--- config.mk ---
export PLATFORM = asap7
export DESIGN_NAME = wash_sequencer
export DESIGN_NICKNAME = d
export VERILOG_FILES = /design/src/rtl/wash_pkg.sv /design/src/rtl/resp_sync.sv /design/src/rtl/wash_sequencer.sv
export SDC_FILE = /design/constraint.sdc
export NUM_CORES = 1
export LEC_CHECK = 0
export BUFFER_PORTS_ARGS = -buffer_cell BUFx2_ASAP7_75t_R
export CAP_MARGIN = 5
export CORE_MARGIN = 2.5
export CORE_UTILIZATION = 52
export CORNER = BC
export CTS_BUF_LIST = BUFx16f_ASAP7_75t_R
export DETAILED_ROUTE_END_ITERATION = 16
export PLACE_DENSITY = 0.78
export SYNTH_ARGS = -nofsm -noshare
export SYNTH_HDL_FRONTEND = slang
export SYNTH_HIERARCHICAL = 1
export SYNTH_MINIMUM_KEEP_SIZE = 0
export SYNTH_SLANG_ARGS = --single-unit
--- constraint.sdc ---
# times in ps, capacitances in fF
create_clock -name clk -period 260 [get_ports clk]
set_input_delay 52 -clock clk [delete_from_list [all_inputs] [get_ports clk]]
set_output_delay 52 -clock clk [all_outputs]
set_load 0.5 [all_outputs]
--- src/rtl/wash_pkg.sv ---
// Shared encodings, program tables and step decode for the wash sequencer.
package wash_pkg;

   typedef enum logic [2:0] {
      S_IDLE, S_CLEAR, S_LOAD, S_RUN, S_PAUSE, S_ADVANCE, S_DONE
   } state_t;

   localparam logic [1:0] STEP_WASH  = 2'd0;
   localparam logic [1:0] STEP_RINSE = 2'd1;
   localparam logic [1:0] STEP_SPIN  = 2'd2;
   localparam logic [1:0] STEP_DRAIN = 2'd3;

   localparam logic [1:0] MODE_NORMAL = 2'd0;
   localparam logic [1:0] MODE_QUICK  = 2'd1;
   localparam logic [1:0] MODE_HEAVY  = 2'd2;
   localparam logic [1:0] MODE_SPIN   = 2'd3;

   localparam int TAB_W = 16;

   // [mode][step]; a zero entry drops the step just like a cleared mask bit
   localparam logic [TAB_W-1:0] DUR_TAB [4][4] = '{
      '{16'd8,  16'd6,  16'd5, 16'd4},
      '{16'd4,  16'd3,  16'd0, 16'd2},
      '{16'd12, 16'd10, 16'd6, 16'd0},
      '{16'd0,  16'd0,  16'd7, 16'd3}
   };

   localparam logic [3:0] STEP_MASK [4] = '{4'b1111, 4'b1011, 4'b1111, 4'b1100};

   typedef struct packed {
      logic valve_in;
      logic valve_out;
      logic motor_on;
      logic motor_fast;
   } act_t;

   function automatic act_t act_decode(input logic [1:0] step);
      act_t a;
      a = '0;
      case (step)
         STEP_WASH, STEP_RINSE: begin a.valve_in = 1'b1; a.motor_on = 1'b1; end
         STEP_SPIN:  begin a.valve_out = 1'b1; a.motor_on = 1'b1; a.motor_fast = 1'b1; end
         STEP_DRAIN: a.valve_out = 1'b1;
         default:    a = '0;
      endcase
      return a;
   endfunction

   function automatic logic step_en(input logic [1:0] mode, input logic [1:0] step);
      return STEP_MASK[mode][step] && (DUR_TAB[mode][step] != '0);
   endfunction

   // {found, index} of the lowest enabled step at or above 'from'; from=4 finds nothing
   function automatic logic [2:0] find_step(input logic [1:0] mode, input logic [2:0] from);
      logic [2:0] hit;
      hit = '0;
      for (int i = 3; i >= 0; i--)
         if (i >= int'(from) && step_en(mode, 2'(i)))
            hit = {1'b1, 2'(i)};
      return hit;
   endfunction

endpackage

--- src/rtl/resp_sync.sv ---
// Synchronises the timer's sticky completion bits and turns each rising edge
// into a one-cycle pulse.
module resp_sync #(
   parameter int W        = 4,
   parameter int SYNC_STG = 2
) (
   input  logic         clk,
   input  logic         rst,
   input  logic [W-1:0] din,
   output logic [W-1:0] pulse
);

   logic [SYNC_STG-1:0][W-1:0] sync_q;
   logic [W-1:0]               prev_q;

   always_ff @(posedge clk or posedge rst) begin
      if (rst) begin
         sync_q <= '0;
         prev_q <= '0;
      end else begin
         sync_q[0] <= din;
         for (int i = 1; i < SYNC_STG; i++)
            sync_q[i] <= sync_q[i-1];
         prev_q <= sync_q[SYNC_STG-1];
      end
   end

   // history is never cleared mid-program, so a bit already high gives no pulse
   assign pulse = sync_q[SYNC_STG-1] & ~prev_q;

endmodule

--- src/rtl/wash_sequencer.sv ---
// Wash program controller: clears the timer, then walks the enabled steps of the
// latched mode, driving timer start/step/duration and the actuators.
module wash_sequencer
   import wash_pkg::*;
#(
   parameter int DUR_W    = 16,
   parameter int CLR_CYC  = 4,
   parameter int SYNC_STG = 2
) (
   input  logic             clk,
   input  logic             rst,
   input  logic             i_go,
   input  logic [1:0]       i_mode,
   input  logic             i_door_closed,
   input  logic [3:0]       i_response,
   output logic             o_start,
   output logic [1:0]       o_step,
   output logic [DUR_W-1:0] o_duration,
   output logic             o_timer_clr,
   output logic             o_valve_in,
   output logic             o_valve_out,
   output logic             o_motor_on,
   output logic             o_motor_fast,
   output logic             o_door_lock,
   output logic             o_busy,
   output logic             o_done
);

   localparam int CNT_W = $clog2(CLR_CYC + 1);

   state_t           state, state_d;
   logic [1:0]       mode_q, mode_d;
   logic [1:0]       step_q, step_d;
   logic [DUR_W-1:0] dur_q, dur_d;
   logic [CNT_W-1:0] clr_cnt, clr_cnt_d;
   logic             go_q, go_rise;
   logic [3:0]       resp_pulse;
   logic [2:0]       first_hit, next_hit;
   act_t             act;

   resp_sync #(.W(4), .SYNC_STG(SYNC_STG)) u_resp_sync (
      .clk   (clk),
      .rst   (rst),
      .din   (i_response),
      .pulse (resp_pulse)
   );

   assign go_rise   = i_go & ~go_q;
   assign first_hit = find_step(mode_q, 3'd0);
   assign next_hit  = find_step(mode_q, {1'b0, step_q} + 3'd1);
   assign act       = act_decode(step_q);

   assign o_step     = step_q;
   assign o_duration = dur_q;

   always_ff @(posedge clk or posedge rst) begin
      if (rst) state <= S_IDLE;
      else     state <= state_d;
   end

   always_ff @(posedge clk or posedge rst) begin
      if (rst) begin
         mode_q  <= '0;
         step_q  <= '0;
         dur_q   <= '0;
         clr_cnt <= '0;
         go_q    <= 1'b0;
      end else begin
         mode_q  <= mode_d;
         step_q  <= step_d;
         dur_q   <= dur_d;
         clr_cnt <= clr_cnt_d;
         go_q    <= i_go;
      end
   end

   always_comb begin
      state_d      = state;
      mode_d       = mode_q;
      step_d       = step_q;
      dur_d        = dur_q;
      clr_cnt_d    = clr_cnt;
      o_start      = 1'b0;
      o_timer_clr  = 1'b0;
      o_valve_in   = 1'b0;
      o_valve_out  = 1'b0;
      o_motor_on   = 1'b0;
      o_motor_fast = 1'b0;
      o_door_lock  = 1'b0;
      o_busy       = 1'b0;
      o_done       = 1'b0;
      case (state)
         S_IDLE: begin
            if (go_rise && i_door_closed) begin
               mode_d    = i_mode;
               clr_cnt_d = '0;
               state_d   = S_CLEAR;
            end
         end
         S_CLEAR: begin
            o_timer_clr = 1'b1;
            o_busy      = 1'b1;
            if (clr_cnt == CNT_W'(CLR_CYC - 1)) begin
               if (first_hit[2]) begin
                  step_d  = first_hit[1:0];
                  dur_d   = DUR_W'(DUR_TAB[mode_q][first_hit[1:0]]);
                  state_d = S_LOAD;
               end else begin
                  state_d = S_DONE;
               end
            end else begin
               clr_cnt_d = clr_cnt + CNT_W'(1);
            end
         end
         S_LOAD: begin
            o_busy      = 1'b1;
            o_door_lock = 1'b1;
            state_d     = S_RUN;
         end
         S_RUN: begin
            o_start      = 1'b1;
            o_door_lock  = 1'b1;
            o_busy       = 1'b1;
            o_valve_in   = act.valve_in;
            o_valve_out  = act.valve_out;
            o_motor_on   = act.motor_on;
            o_motor_fast = act.motor_fast;
            // door wins; a completion pulse seen together with it is dropped
            if (!i_door_closed)             state_d = S_PAUSE;
            else if (resp_pulse[step_q])    state_d = S_ADVANCE;
         end
         S_PAUSE: begin
            o_busy = 1'b1;
            if (i_door_closed && go_rise) state_d = S_RUN;
         end
         S_ADVANCE: begin
            o_busy      = 1'b1;
            o_door_lock = 1'b1;
            if (next_hit[2]) begin
               step_d  = next_hit[1:0];
               dur_d   = DUR_W'(DUR_TAB[mode_q][next_hit[1:0]]);
               state_d = S_LOAD;
            end else begin
               step_d  = '0;
               dur_d   = '0;
               state_d = S_DONE;
            end
         end
         S_DONE: begin
            o_done  = 1'b1;
            state_d = S_IDLE;
         end
         default: state_d = S_IDLE;
      endcase
   end

endmodule

--- asap7_excerpts/config.mk ---
# Excerpt of asap7/config.mk
# A value set with ?= is a default, which the design's own settings replace.
export DONT_USE_CELLS          = *x1p*_ASAP7* *xp*_ASAP7*
export DONT_USE_CELLS          += SDF* ICG*
export IO_PLACER_H             ?= M4
export IO_PLACER_V             ?= M5
export MIN_ROUTING_LAYER       ?= M2
export MIN_CLK_ROUTING_LAYER   ?= M4
export MAX_ROUTING_LAYER       ?= M7
--- asap7_excerpts/tech.lef ---
# Excerpt of asap7/lef/asap7_tech_1x_201209.lef
LAYER M2
  TYPE ROUTING ;
  DIRECTION HORIZONTAL ;
  WIDTH 0.018 ;
  PITCH 0.045 0.036 ;
END M2
LAYER M3
  TYPE ROUTING ;
  DIRECTION VERTICAL ;
  PITCH 0.036 ;
  WIDTH 0.018 ;
END M3
LAYER M4
  TYPE ROUTING ;
  DIRECTION HORIZONTAL ;
  PITCH 0.048 ;
  WIDTH 0.024 ;
END M4
LAYER M5
  TYPE ROUTING ;
  DIRECTION VERTICAL ;
  PITCH 0.048 ;
  WIDTH 0.024 ;
END M5
LAYER M6
  TYPE ROUTING ;
  DIRECTION HORIZONTAL ;
  PITCH 0.064 ;
  WIDTH 0.032 ;
END M6
LAYER M7
  TYPE ROUTING ;
  DIRECTION VERTICAL ;
  PITCH 0.064 ;
  WIDTH 0.032 ;
  TYPE ROUTING ;
  DIRECTION VERTICAL ;
END M7
# Excerpt of asap7/lef/asap7sc7p5t_28_R_1x_220121a.lef
SITE asap7sc7p5t
  CLASS CORE ;
  SIZE 0.054 BY 0.270 ;
END asap7sc7p5t
--- asap7_excerpts/setRC.tcl ---
# Excerpt of asap7/setRC.tcl
# Resistance in kohm and capacitance in fF, per um of wire. Final timing uses extracted values instead.
set_layer_rc -layer M2 -resistance 4.62311E-02 -capacitance 1.84542E-01
set_layer_rc -layer M3 -resistance 3.63251E-02 -capacitance 1.53955E-01
set_layer_rc -layer M4 -resistance 2.03083E-02 -capacitance 1.89434E-01
set_layer_rc -layer M5 -resistance 1.93005E-02 -capacitance 1.71593E-01
set_layer_rc -layer M6 -resistance 1.18619E-02 -capacitance 1.76146E-01
set_layer_rc -layer M7 -resistance 1.25311E-02 -capacitance 1.47030E-01
set_wire_rc -signal -resistance 3.23151E-02 -capacitance 1.73323E-01
set_wire_rc -clock -resistance 5.13971E-02 -capacitance 1.44549E-01
--- asap7_excerpts/cells.lib ---
/* An excerpt, not the whole library; the values are those that the flow read. Cells: for some kinds
   of gate, the type with the most total area after synthesis of run 1. It also covers part of the
   worst setup path after synthesis of run 1. Some of that path's arcs have their delay table, in
   full. Units and nominal conditions, the same in each file, are given once. Other cells,
   attributes and tables are omitted. */
/* asap7/lib/NLDM/asap7sc7p5t_AO_RVT_FF_nldm_211120.lib.gz */
library (asap7sc7p5t_AO_RVT_FF_nldm_211120) {
  delay_model : table_lookup;
  capacitive_load_unit (1,ff);
  leakage_power_unit : "1pW";
  time_unit : "1ps";
  voltage_unit : "1V";
  nom_temperature : 0;
  nom_voltage : 0.77;
  operating_conditions (PVT_0P77V_0C) {
    process : 1;
    temperature : 0;
    voltage : 0.77;
  }
  cell (AO21x1_ASAP7_75t_R) {
    area : 0.08748;
    leakage_power () {
      value : 82.0151;
    }
    pin (Y) {
      direction : output;
      function : "(A1 * A2) + (B)";
      max_capacitance : 46.08;
    }
    pin (A1) {
      direction : input;
      capacitance : 0.620008;
    }
    pin (A2) {
      direction : input;
      capacitance : 0.634173;
    }
    pin (B) {
      direction : input;
      capacitance : 0.634463;
    }
  }
}
/* asap7/lib/NLDM/asap7sc7p5t_INVBUF_RVT_FF_nldm_220122.lib.gz */
library (asap7sc7p5t_INVBUF_RVT_FF_nldm_211120) {
  lu_table_template (delay_template_7x7_x1) {
    variable_1 : input_net_transition;
    variable_2 : total_output_net_capacitance;
  }
  cell (BUFx2_ASAP7_75t_R) {
    area : 0.0729;
    leakage_power () {
      value : 86.9786;
    }
    pin (Y) {
      direction : output;
      function : "A";
      max_capacitance : 92.16;
    }
    pin (A) {
      direction : input;
      capacitance : 0.577042;
    }
  }
  cell (INVx3_ASAP7_75t_R) {
    area : 0.0729;
    pin (Y) {
      direction : output;
      function : "!A";
      max_capacitance : 92.16;
      timing () {
        related_pin : "A";
        timing_sense : negative_unate;
        timing_type : combinational;
        cell_fall (delay_template_7x7_x1) {
          index_1 ("5, 10, 20, 40, 80, 160, 320");
          index_2 ("1.44, 2.88, 5.76, 11.52, 23.04, 46.08, 92.16");
          values ( \
            "3.94595, 5.15738, 7.41293, 11.901, 20.8236, 38.685, 74.3975", \
            "4.88319, 6.47355, 8.99894, 13.435, 22.4194, 40.3153, 75.9561", \
            "6.05869, 8.23703, 11.5694, 16.7122, 25.6521, 43.4184, 79.0566", \
            "7.5174, 10.3766, 14.8628, 21.7159, 32.1808, 49.7489, 85.6011", \
            "9.16174, 12.9761, 18.9832, 28.1473, 41.9186, 62.8259, 98.5197", \
            "10.7417, 15.8353, 23.78, 36.1412, 54.7289, 82.2742, 124.39", \
            "11.5176, 18.3699, 29.0326, 45.4385, 70.5542, 107.662, 162.674" \
          );
        }
      }
    }
    pin (A) {
      direction : input;
      capacitance : 1.95945;
    }
  }
}
/* asap7/lib/NLDM/asap7sc7p5t_OA_RVT_FF_nldm_211120.lib.gz */
library (asap7sc7p5t_OA_RVT_FF_nldm_211120) {
  cell (OA21x2_ASAP7_75t_R) {
    area : 0.10206;
    leakage_power () {
      value : 118.393;
    }
    pin (Y) {
      direction : output;
      function : "(A1 * B) + (A2 * B)";
      max_capacitance : 92.16;
    }
    pin (A1) {
      direction : input;
      capacitance : 0.618357;
    }
    pin (A2) {
      direction : input;
      capacitance : 0.64849;
    }
    pin (B) {
      direction : input;
      capacitance : 0.636321;
    }
  }
}
/* asap7/lib/NLDM/asap7sc7p5t_SIMPLE_RVT_FF_nldm_211120.lib.gz */
library (asap7sc7p5t_SIMPLE_RVT_FF_nldm_250407) {
  lu_table_template (delay_template_7x7) {
    variable_1 : input_net_transition;
    variable_2 : total_output_net_capacitance;
  }
  cell (AND2x2_ASAP7_75t_R) {
    area : 0.08748;
    cell_leakage_power : 91.3895;
    leakage_power () {
      value : 91.3895;
    }
    pin (Y) {
      direction : output;
      function : "(A * B)";
      max_capacitance : 92.16;
    }
    pin (A) {
      direction : input;
      capacitance : 0.565527;
    }
    pin (B) {
      direction : input;
      capacitance : 0.577011;
    }
  }
  cell (AND3x1_ASAP7_75t_R) {
    area : 0.08748;
    pin (Y) {
      direction : output;
      function : "(A * B * C)";
      max_capacitance : 46.08;
      timing () {
        related_pin : "C";
        timing_sense : positive_unate;
        timing_type : combinational;
        cell_rise (delay_template_7x7) {
          index_1 ("5, 10, 20, 40, 80, 160, 320");
          index_2 ("0.72, 1.44, 2.88, 5.76, 11.52, 23.04, 46.08");
          values ( \
            "17.1344, 19.7394, 24.1915, 32.1907, 47.435, 77.6336, 137.918", \
            "17.804, 20.4043, 24.8589, 32.8505, 48.1122, 78.3154, 138.603", \
            "19.0026, 21.6116, 26.0782, 34.0846, 49.3432, 79.5548, 139.834", \
            "20.7297, 23.4116, 27.9541, 36.0842, 51.4143, 81.6178, 141.896", \
            "23.4045, 26.1564, 30.7353, 38.9204, 54.353, 84.6764, 144.965", \
            "27.0181, 29.9648, 34.7576, 43.1155, 58.604, 88.9535, 149.403", \
            "31.4445, 34.7351, 39.9432, 48.6956, 64.5387, 95.1238, 155.654" \
          );
        }
      }
    }
    pin (A) {
      direction : input;
      capacitance : 0.653322;
    }
    pin (B) {
      direction : input;
      capacitance : 0.612447;
    }
    pin (C) {
      direction : input;
      capacitance : 0.645417;
    }
  }
}
/* asap7/lib/NLDM/asap7sc7p5t_SEQ_RVT_FF_nldm_220123.lib */
library (asap7sc7p5t_SEQ_RVT_FF_nldm_220123) {
  cell (DFFASRHQNx1_ASAP7_75t_R) {
    area : 0.37908;
    leakage_power () {
      value : 190.671;
    }
    pin (QN) {
      direction : output;
      function : "IQN";
      max_capacitance : 46.08;
    }
    pin (CLK) {
      direction : input;
      capacitance : 0.503152;
    }
    pin (D) {
      direction : input;
      capacitance : 0.623429;
    }
    pin (RESETN) {
      direction : input;
      capacitance : 0.802909;
    }
    pin (SETN) {
      direction : input;
      capacitance : 1.16446;
    }
    ff (IQN,IQNN) {
      clear : "!SETN";
      clocked_on : "CLK";
      next_state : "!D";
      preset : "!RESETN";
    }
  }
}
---- Cells and area after synthesis of run 1, for the excerpt's cell types ----
cells by type
  library cell                   number  area (µm²)
  DFFASRHQNx1                    27      10.235
  OA21x2                         13      1.327
  AO21x1                         13      1.137
  BUFx2                          12      0.875
  AND2x2                         9       0.787
  AND3x1                         5       0.437
  INVx3                          6       0.437
  types not in the excerpt (23)  76      6.998
  total                          161     22.234

---- Worst setup path after synthesis of run 1, arc by arc ----
OpenSTA, ideal clock, no wires.
start of the path
  path kind ............................... register to output
  clock arrival at the launching flip-flop .. 0.0 ps
arc by arc
  library cell  arc        edges         slew at the input (ps)  output load (fF)  cell delay (ps)  arrival at the output (ps)
  DFFASRHQNx1   CLK -> QN  rise -> rise  0.0                     6.01              55.2             55.2
  INVx3         A -> Y     rise -> fall  45.2                    4.89              14.0             69.1
  OR3x1         C -> Y     fall -> fall  17.6                    2.56              27.8             97.0
  INVx3         A -> Y     fall -> rise  18.0                    3.37              9.6              106.6
  AND3x1        C -> Y     rise -> rise  11.6                    0.50              17.2             123.8
at the end point
  arrival ................................. 123.8 ps
  data required time ...................... 208.0 ps
  slack ................................... 84.2 ps

==> qor.yml, run 1 <==
outcome: "completed"
die_w_um: 11.5
top_level_ports: 37
critical_path.max_fanout: 7
crit_path_top_delay_cell: "DFFASRHQNx1"
std_cell_rows: 23
totalWireLength_um: 429
hpwl_um: 348
setup_viol: 0
grt_pass1_wl_um: 682
grt_pass1_vias: 1408
cts_tree: "done"
slew_headroom_pct: 70.6
drc_errors: 0
cts_resized: 0
globalRouteTotalUtil_pct: 3.86
powerDensity_nw_per_um2: 33200
cp_cell_sequence: "INVx3, OR3x1, INVx3, AND3x1, BUFx2"
crit_type: "reg2out"
drt_iter0_drc: 33
cts_buffers: 3
critPathCaptureType: "primary output"
initial_core_util_pct: 55.3
syn_area_um2: 22.2
diodes: 0
start_kind: "register"
crit_top_cell: "INVx3"
fmax_ghz: 4.37
detail_route.first_pass.iterations: 2
core_um2: 40.2
ant_nets: 0
rsz0062_at_grt: "no"
root_buffer: "BUFx16f"
cap_violations: 0
via_count: 1488
critPathMaxStageDelay_ps: 61
viasPerCell: 5.86
synth_cells: 161
critPathArrivalTime_ps: 177
clock_path_buffers: 2
die_height_um: 11.5
setup_tns_ps: 0
ys_seq_area_share_pct: 46.0
wire_per_inst_um: 1.69
gp_congestion: 0.492
final_max_slew_viol_count: 0
cts_setup_buffers: 0
cts_hold_buf: 0
hold_class: "in2reg"
cts.htree.levels: 1
grt_overflow_total: 0
ys_seq_elements: 27
fin_crit_sh_pct: 88.1
yosys_warnings: 33
path_delay_family: "flip-flops"
synth_area_per_cell_um2: 0.138
required_ps: 208
tightest_slew_ps: 94.2
portBuffers: 24
nFillCells: 234
crit_buf_inv: 3
drive_gt1_share_pct: 36.1
p_leak_uw: 0.0126
area_growth_pct: 19.3
period_needed_ps: 229
grt_start_max_net_pins: 19
die_area_um2: 133
hold_viol: 0
clk_pin_slew_ps: 12
synth_cell_type_count: 30
skew_ps: 2.98
p_total_uw: 880
ir_worst_vdd_uv: 11600
clock-sinks: 27
final_nets: 219
clk_latency_ps: 31
cell usage after synthesis:
library cell / n / area (µm²)
AND2x2: 9 / 0.787
AND2x4: 4 / 0.583
AND3x1: 5 / 0.437
AND3x2: 1 / 0.102
AND3x4: 1 / 0.204
AND4x1: 1 / 0.102
AO21x1: 13 / 1.14
AO22x1: 3 / 0.394
AOI211x1: 1 / 0.175
AOI21x1: 2 / 0.233
AOI221x1: 1 / 0.204
BUFx2: 12 / 0.875
BUFx3: 3 / 0.262
BUFx4f: 2 / 0.233
BUFx6f: 1 / 0.146
DFFASRHQNx1: 27 / 10.2
INVx1: 16 / 0.700
INVx2: 4 / 0.233
INVx3: 6 / 0.437
INVx4: 1 / 0.0875
NAND2x1: 8 / 0.700
NOR2x1: 6 / 0.525
NOR3x1: 1 / 0.160
OA211x2: 6 / 0.700
OA21x2: 13 / 1.33
OAI21x1: 3 / 0.350
OR3x1: 7 / 0.612
TIEHIx1: 2 / 0.0875
TIELOx1: 1 / 0.0437
XOR2x2: 1 / 0.160
sequential cells by signal, summed over array words and instances (netlist names):
name	flops
o_step	2
go_q	1
state	3
u_resp_sync/sync_q	8
mode_q	2
clr_cnt	3
o_duration	4
u_resp_sync/prev_q	4
stage by stage:
step | cell area [µm²] | util (%) | std cells | hold slack [ps] | setup slack [ps]
after global routing | 26.5 | 65.9 | 254 | 18.9 | 25.3
after global placement | 25.5 | 63.3 | 250 | 31.1 | 66.4
after detailed placement | 25.5 | 63.3 | 250 | 31.4 | 64.2
final | 26.5 | 65.9 | 254 | 19.6 | 31.0
after floorplan | 23.8 | - | 197 | 30.8 | 84.2
after CTS | 26.5 | 65.9 | 254 | 21.0 | 30.3
path summary, 6_finish.rpt:
check	from	endpoint	slack (ps)	cells after the start
max in group asynchronous	rst	o_step[0]	198	2
max reg2reg	state[0]	o_step[1]	79	5
min	i_response[0]	u_resp_sync/sync_q[0]	20	1
max	state[2]	o_motor_fast	31	5
min in group asynchronous	rst	u_resp_sync/sync_q[2]	37	2
min reg2reg	u_resp_sync/sync_q[0]	u_resp_sync/sync_q[4]	32	1
logic make-up after synthesis:
logic type      count (synthesis)  synth area share, %
buf+inv                        45                 13.4
simple gates                   43                 19.0
xor+xnor                        1                0.721
compound gates                 42                 20.3
other cells                     3                0.590
flops                          27                 46.0
power by group:
part           total [µW]  internal [µW]  leakage [µW]  switching (µW)
combinational         441            237       0.00841             204
sequential            272            204       0.00319            67.3
clock                 167            108       0.00104            59.4
total                 880            549        0.0126             331
metal layers:
layer / wire [µm] / global-route usage (%) / vias to the layer above
M1: - / - / 560
M2: 142 / 6.83 / 816
M3: 221 / 8.40 / 82
M4: 41 / 2.20 / 30
M5: 24 / 1.27 / 0
M6: 0 / 0 / 0
M7: 0 / 0 / -
cell usage in the layout (no fill, tap or decap), drive strengths merged, types with 2 or more instances in the layout:
cell type,Yosys,layout
AND2,13,13
NAND2,8,8
AND3,7,7
AO21,13,13
AO22,3,3
TIELO,1,12
DFFASRHQN,27,27
INV,27,28
OA211,6,6
TIEHI,2,27
NOR2,6,6
OAI21,3,3
OR3,7,7
OA21,13,13
AOI21,2,2
BUF,18,28
area by class of cell:
type                    instances  area [µm²]  area share, %
well taps                      46        1.34           5.06
repair buffers                 25        1.84           6.93
flip-flops and latches         27        10.2           38.6
tie cells                      39        1.71           6.43
clock buffers                   3       0.962           3.63
multi-input cells              86        8.89           33.5
clock inverters                 1      0.0875          0.330
inverters                      27        1.46           5.50
(Power assumes the default switching activity.)
==> run 2: changes to the inputs <==
Settings changed: CORE_UTILIZATION 52 to 30, CTS_CLUSTER_SIZE set to 20, PLACE_DENSITY 0.78 to not set.
==> run 2 against run 1 <==
Fmax up 0.39%. Hold slack lost 0.73 ps. Final area up 1.6%. Largest cell class unchanged.
==> qor.yml, run 2 (same netlist as run 1, synthesis figures left out) <==
outcome: "completed"
diodes: 0  # unchanged
clk_latency_ps: 31  # about the same
cp_cell_sequence: "INVx3, OR3x1, INVx3, AND3x1, BUFx2"
totalWireLength_um: 420  # -2.1%
crit_type: "reg2out"
nFillCells: 388  # +66%
clk_pin_slew_ps: 12  # about the same
clock-sinks: 27  # unchanged
grt_pass1_wl_um: 666  # -2.3%
cts_tree: "done"
p_leak_uw: 0.0126  # -0.39%
grt_overflow_total: 0  # unchanged
drt_iter0_drc: 31  # -6.1%
cap_violations: 0  # unchanged
most-common-layout-cells: "27 x DFFASRHQNx1, 27 x TIEHIx1, 24 x BUFx2"
whs_ps: 18.9  # -0.727 ps
largest_register: "u_resp_sync/sync_q"
critPathArrivalTime_ps: 176  # about the same
core_um2: 71.4  # +77%
hpwl_um: 336  # -3.5%
top_level_ports: 37  # unchanged
fin_crit_sh_pct: 87.7  # -0.34 points
via_count: 1422  # -4.4%
start_kind: "register"
setup_viol: 0  # unchanged
cts_buffers: 3  # unchanged
crit_path_top_delay_cell: "DFFASRHQNx1"
tightest_slew_ps: 96.9  # +2.71 ps
viasPerCell: 5.27  # -10%
powerDensity_nw_per_um2: 32300  # -2.7%
initial_core_util_pct: 31.1  # -24 points
drc_errors: 0  # unchanged
combPwrFrac_pct: 50.3  # +0.2 points
ir_worst_vdd_uv: 7830  # -32%
p_sw_uw: 323  # -2.4%
seqPwrFrac_pct: 31.1  # +0.2 points
critical_path.max_fanout: 7  # unchanged
swShare_pct: 37.1  # -0.51 points
clockPowerShare_pct: 18.7  # -0.3 points
critPathCaptureType: "primary output"
globalRouteTotalUtil_pct: 2.79  # -1.1 points
final_nets: 219  # unchanged
final_max_slew_viol_count: 0  # unchanged
multiInputGateArea_um2: 8.89  # unchanged
critPathMaxStageDelay_ps: 60  # about the same
gp_congestion: 0.513  # +4.2%
seq_area_um2: 10.2  # unchanged
fin_util_pct: 37.7  # -28 points
rr_worst_depth: 5  # unchanged
grt_pass1_vias: 1348  # -4.3%
fmax_ghz: 4.38  # +0.39%
wire_per_inst_um: 1.56  # -7.9%
required_ps: 208  # about the same
internal-power_uw: 548  # -0.29%
die_area_um2: 185  # +39%
period_needed_ps: 228  # -0.891 ps
root_buffer: "BUFx16f"
clock_path_buffers: 2  # unchanged
hold_class: "in2reg"
die_height_um: 13.6  # +18%
crit_top_cell: "INVx3"
die_w_um: 13.6  # +18%
largest_reg_flops: 8  # unchanged
cts_setup_buffers: 0  # unchanged
ant_nets: 0  # unchanged
portBuffers: 24  # unchanged
slew_headroom_pct: 69.7  # -0.85 points
grt_start_max_net_pins: 19  # unchanged
area_growth_pct: 21.2
cts_resized: 0  # unchanged
drive_gt1_share_pct: 35.6  # -0.48 points
cts.htree.levels: 1  # unchanged
detail_route.first_pass.iterations: 2  # unchanged
setup_tns_ps: 0  # unchanged
hold_viol: 0  # unchanged
skew_ps: 3.12  # +0.148 ps
rsz0062_at_grt: "no"
cts_hold_buf: 0  # unchanged
std_cell_rows: 31  # +35%
hold_depth: 1  # unchanged
-- run 2: worst paths after layout --
kind	startpoint	to	slack (ps)
worst max-delay path	state[2]	o_motor_fast	32
worst min-delay path	i_response[3]	u_resp_sync/sync_q[3]	19
worst max register to register	state[0]	o_step[1]	82
worst min register to register	u_resp_sync/sync_q[0]	u_resp_sync/sync_q[4]	31
max in group asynchronous	rst	o_step[1]	197
min in group asynchronous	rst	u_resp_sync/sync_q[3]	35
-- run 2: worst max-delay path: cells and delay by family, from the launching register on --
| kind | cells | cell delay [ps] |
|---|---|---|
| flops | 1 | 60 |
| simple gates | 2 | 46 |
| buf+inv | 3 | 39 |
-- run 2: cell type report --
type	instances	share of cell area (%)
multi-input combinational	86	33.0
clock buffer	3	3.57
inverter	27	5.41
timing repair buffer	25	6.82
tie	39	6.33
tap	62	6.71
clock inverter	1	0.162
sequential	27	38.0
-- run 2: layer usage --
layer  vias to the layer above  share of wire, %  wire [µm]  track usage (%)
M7                           -                 0          0                0
M2                         766                40        168             6.17
M5                           0               4.3         18            0.751
M6                           0                 0          0                0
M3                          78                43        180             4.98
M1                         560                 -          -                -
M4                          18                13         53             1.80
-- run 2: power groups by stage --
| stage | registers [µW] | clock network, µW | logic (µW) |
|---|---|---|---|
| after floorplan | 247 | 0 | 412 |
| after global placement | 274 | 0 | 440 |
| after detailed placement | 274 | 0 | 441 |
| after CTS | 271 | 165 | 442 |
| after global routing | 276 | 169 | 466 |
| final | 271 | 162 | 438 |
-- run 2: stage by stage --
step / instances / setup WS [ps] / cell area (µm²) / total power [µW]
2_1_floorplan: 197 / 84.2 / 23.8 / 659
3_3_place_gp: 266 / 64.4 / 25.9 / 714
3_5_place_dp: 266 / 63.3 / 25.9 / 714
4_1_cts: 270 / 30.8 / 26.9 / 879
5_1_grt: 270 / 25.2 / 26.9 / 911
6_report: 270 / 31.9 / 26.9 / 871
==> run 3: changes to the inputs <==
Clock period 260 ps to 210 ps, I/O delays scaled along.
==> run 3 against run 2 <==
Critical path depth fell by 1. Wire length increased by 3.6%. Core utilization grew 0.35 points. Clock skew decreased by 1.2 ps. Count of clock-buffer cells in the layout unchanged. Via count shrank 0.56%. Combinational power grew 27%. Sequential share of layout area fell by 0.35 points. Clock power up 28%. Largest power group unchanged.
==> qor.yml, run 3 (same netlist as run 1, synthesis figures left out) <==
seqPwrFrac_pct: 30.3  # -0.8 points
cp_cell_sequence: "INVx2, OR3x2, INVx2, BUFx2"
initial_core_util_pct: 31.1  # unchanged
required_ps: 168  # -40 ps
grt_pass1_vias: 1306  # -3.1%
setup_viol: 0  # unchanged
critPathCaptureType: "primary output"
internal-power_uw: 690  # +26%
gp_congestion: 0.512  # -0.23%
final_max_slew_viol_count: 0  # unchanged
largest_reg_flops: 8  # unchanged
whs_ps: 10.4  # -8.47 ps
p_sw_uw: 409  # +27%
combPwrFrac_pct: 50.8  # +0.5 points
powerDensity_nw_per_um2: 40400  # +25%
wire_per_inst_um: 1.60  # +2.8%
hold_viol: 0  # unchanged
grt_overflow_total: 0  # unchanged
cap_violations: 0  # unchanged
ir_worst_vdd_uv: 7420  # -5.2%
critical_path.max_fanout: 6  # -1
cts.htree.levels: 1  # unchanged
diodes: 0  # unchanged
drive_gt1_share_pct: 37.1  # +1.6 points
cts_buffers: 3  # unchanged
skew_ps: 1.95  # -1.17 ps
core_um2: 71.4  # unchanged
setup_tns_ps: 0  # unchanged
globalRouteTotalUtil_pct: 2.87  # +0.087 points
critPathMaxStageDelay_ps: 56  # -4 ps
portBuffers: 24  # unchanged
die_height_um: 13.6  # unchanged
p_leak_uw: 0.0129  # +2.1%
die_area_um2: 185  # unchanged
swShare_pct: 37.2  # +0.13 points
p_total_uw: 1100  # +26%
outcome: "completed"
totalWireLength_um: 435  # +3.6%
hpwl_um: 342  # +1.8%
cts_tree: "done"
final_nets: 221  # +0.91%
ant_nets: 0  # unchanged
wl_m2_um: 169  # +0.60%
period_needed_ps: 204
dr_wl_m3_um: 188  # +4.4%
via_count: 1414  # -0.56%
critPathArrivalTime_ps: 162  # -14 ps
area_growth_pct: 22.3
crit_type: "reg2out"
root_buffer: "BUFx16f"
clk_pin_slew_ps: 11  # about the same
route.m4.wl_um: 59  # +11%
drt_iter0_drc: 26  # -16%
slew_headroom_pct: 69.3  # -0.44 points
largest_register: "u_resp_sync/sync_q"
fmax_ghz: 4.89
clock_path_buffers: 2  # unchanged
fin_crit_sh_pct: 97.3
std_cell_rows: 31  # unchanged
grt_pass1_wl_um: 670  # +0.60%
clock-sinks: 27  # unchanged
crit_top_cell: "INVx2"
top_level_ports: 37  # unchanged
tightest_slew_ps: 98.4  # +1.42 ps
grt_start_max_net_pins: 17  # -2
clk_latency_ps: 30  # about the same
most-common-layout-cells: "27 x DFFASRHQNx1, 27 x TIEHIx1, 23 x BUFx2"
detail_route.first_pass.iterations: 3  # +1
start_kind: "register"
crit_path_top_delay_cell: "DFFASRHQNx1"
viasPerCell: 5.20  # -1.3%
drc_errors: 0  # unchanged
clockPowerShare_pct: 18.9  # +0.2 points
rsz0062_at_grt: "yes"
hold_class: "in2reg"
nFillCells: 386  # -0.52%
die_w_um: 13.6  # unchanged
==> run 3: what timing repair did <==
item / in CTS / in global routing
hold buffers: 0 / 0
hold endpoints to repair: 0 / 0
setup buffers: 1 / 0
pin swaps: 0 / 1
endpoints found under the setup margin: 1 / 2
gates resized for setup: 0 / 2
==> run 3: layout make-up <==
cell class	count	area [µm²]	area share, %
tap	62	1.81	6.65
multi-input combinational	86	8.91	32.8
inverter	27	1.46	5.36
timing repair buffer	27	2.03	7.45
tie	39	1.71	6.27
sequential	27	10.2	37.6
clock inverter	1	0.0875	0.322
clock buffer	3	0.962	3.54
==> run 3: power by group through the flow <==
stage	clock network, µW	logic (µW)	registers (µW)
2_1_floorplan	0	510	306
3_3_place_gp	0	551	340
3_5_place_dp	0	551	341
4_1_cts	213	563	334
5_1_grt	218	592	340
6_report	208	558	333
==> run 3: routing by layer <==
| layer | global-route usage (%) | vias to the layer above | share of wire (%) |
|---|---|---|---|
| M7 | 0 | - | 0 |
| M6 | 0 | 0 | 0 |
| M5 | 0.884 | 0 | 3.9 |
| M4 | 2.10 | 18 | 14 |
| M3 | 5.01 | 72 | 43 |
| M2 | 6.19 | 760 | 39 |
| M1 | - | 564 | - |
==> run 3: path summary, 6_finish.rpt <==
kind | from | slack, ps | cells past startpoint | endpoint
min in group asynchronous | rst | 27 | 2 | u_resp_sync/sync_q[2]
worst min-delay path | i_response[1] | 10 | 1 | u_resp_sync/sync_q[1]
worst max-delay path | state[1] | 6 | 4 | o_timer_clr
worst max register to register | o_step[1] | 38 | 5 | o_duration[0]
worst min register to register | u_resp_sync/sync_q[0] | 31 | 1 | u_resp_sync/sync_q[4]
max in group asynchronous | rst | 157 | 2 | o_duration[0]
==> run 3: per-stage QoR <==
stage	utilization [%]	instances	area (µm²)	setup slack (ps)
2_1_floorplan	-	197	23.8	44.2
3_3_place_gp	36.4	267	26.0	32.1
3_5_place_dp	36.4	267	26.0	28.2
4_1_cts	38.0	272	27.2	3.61
5_1_grt	38.1	272	27.2	-0.0283
6_report	38.1	272	27.2	5.68
==> run 3: worst max-delay path, delay by kind of cell, from the launching register on <==
kind                   cells  cell delay [ps]
buffers and inverters      3               42
DFF                        1               56
and+or+nand+nor            1               32
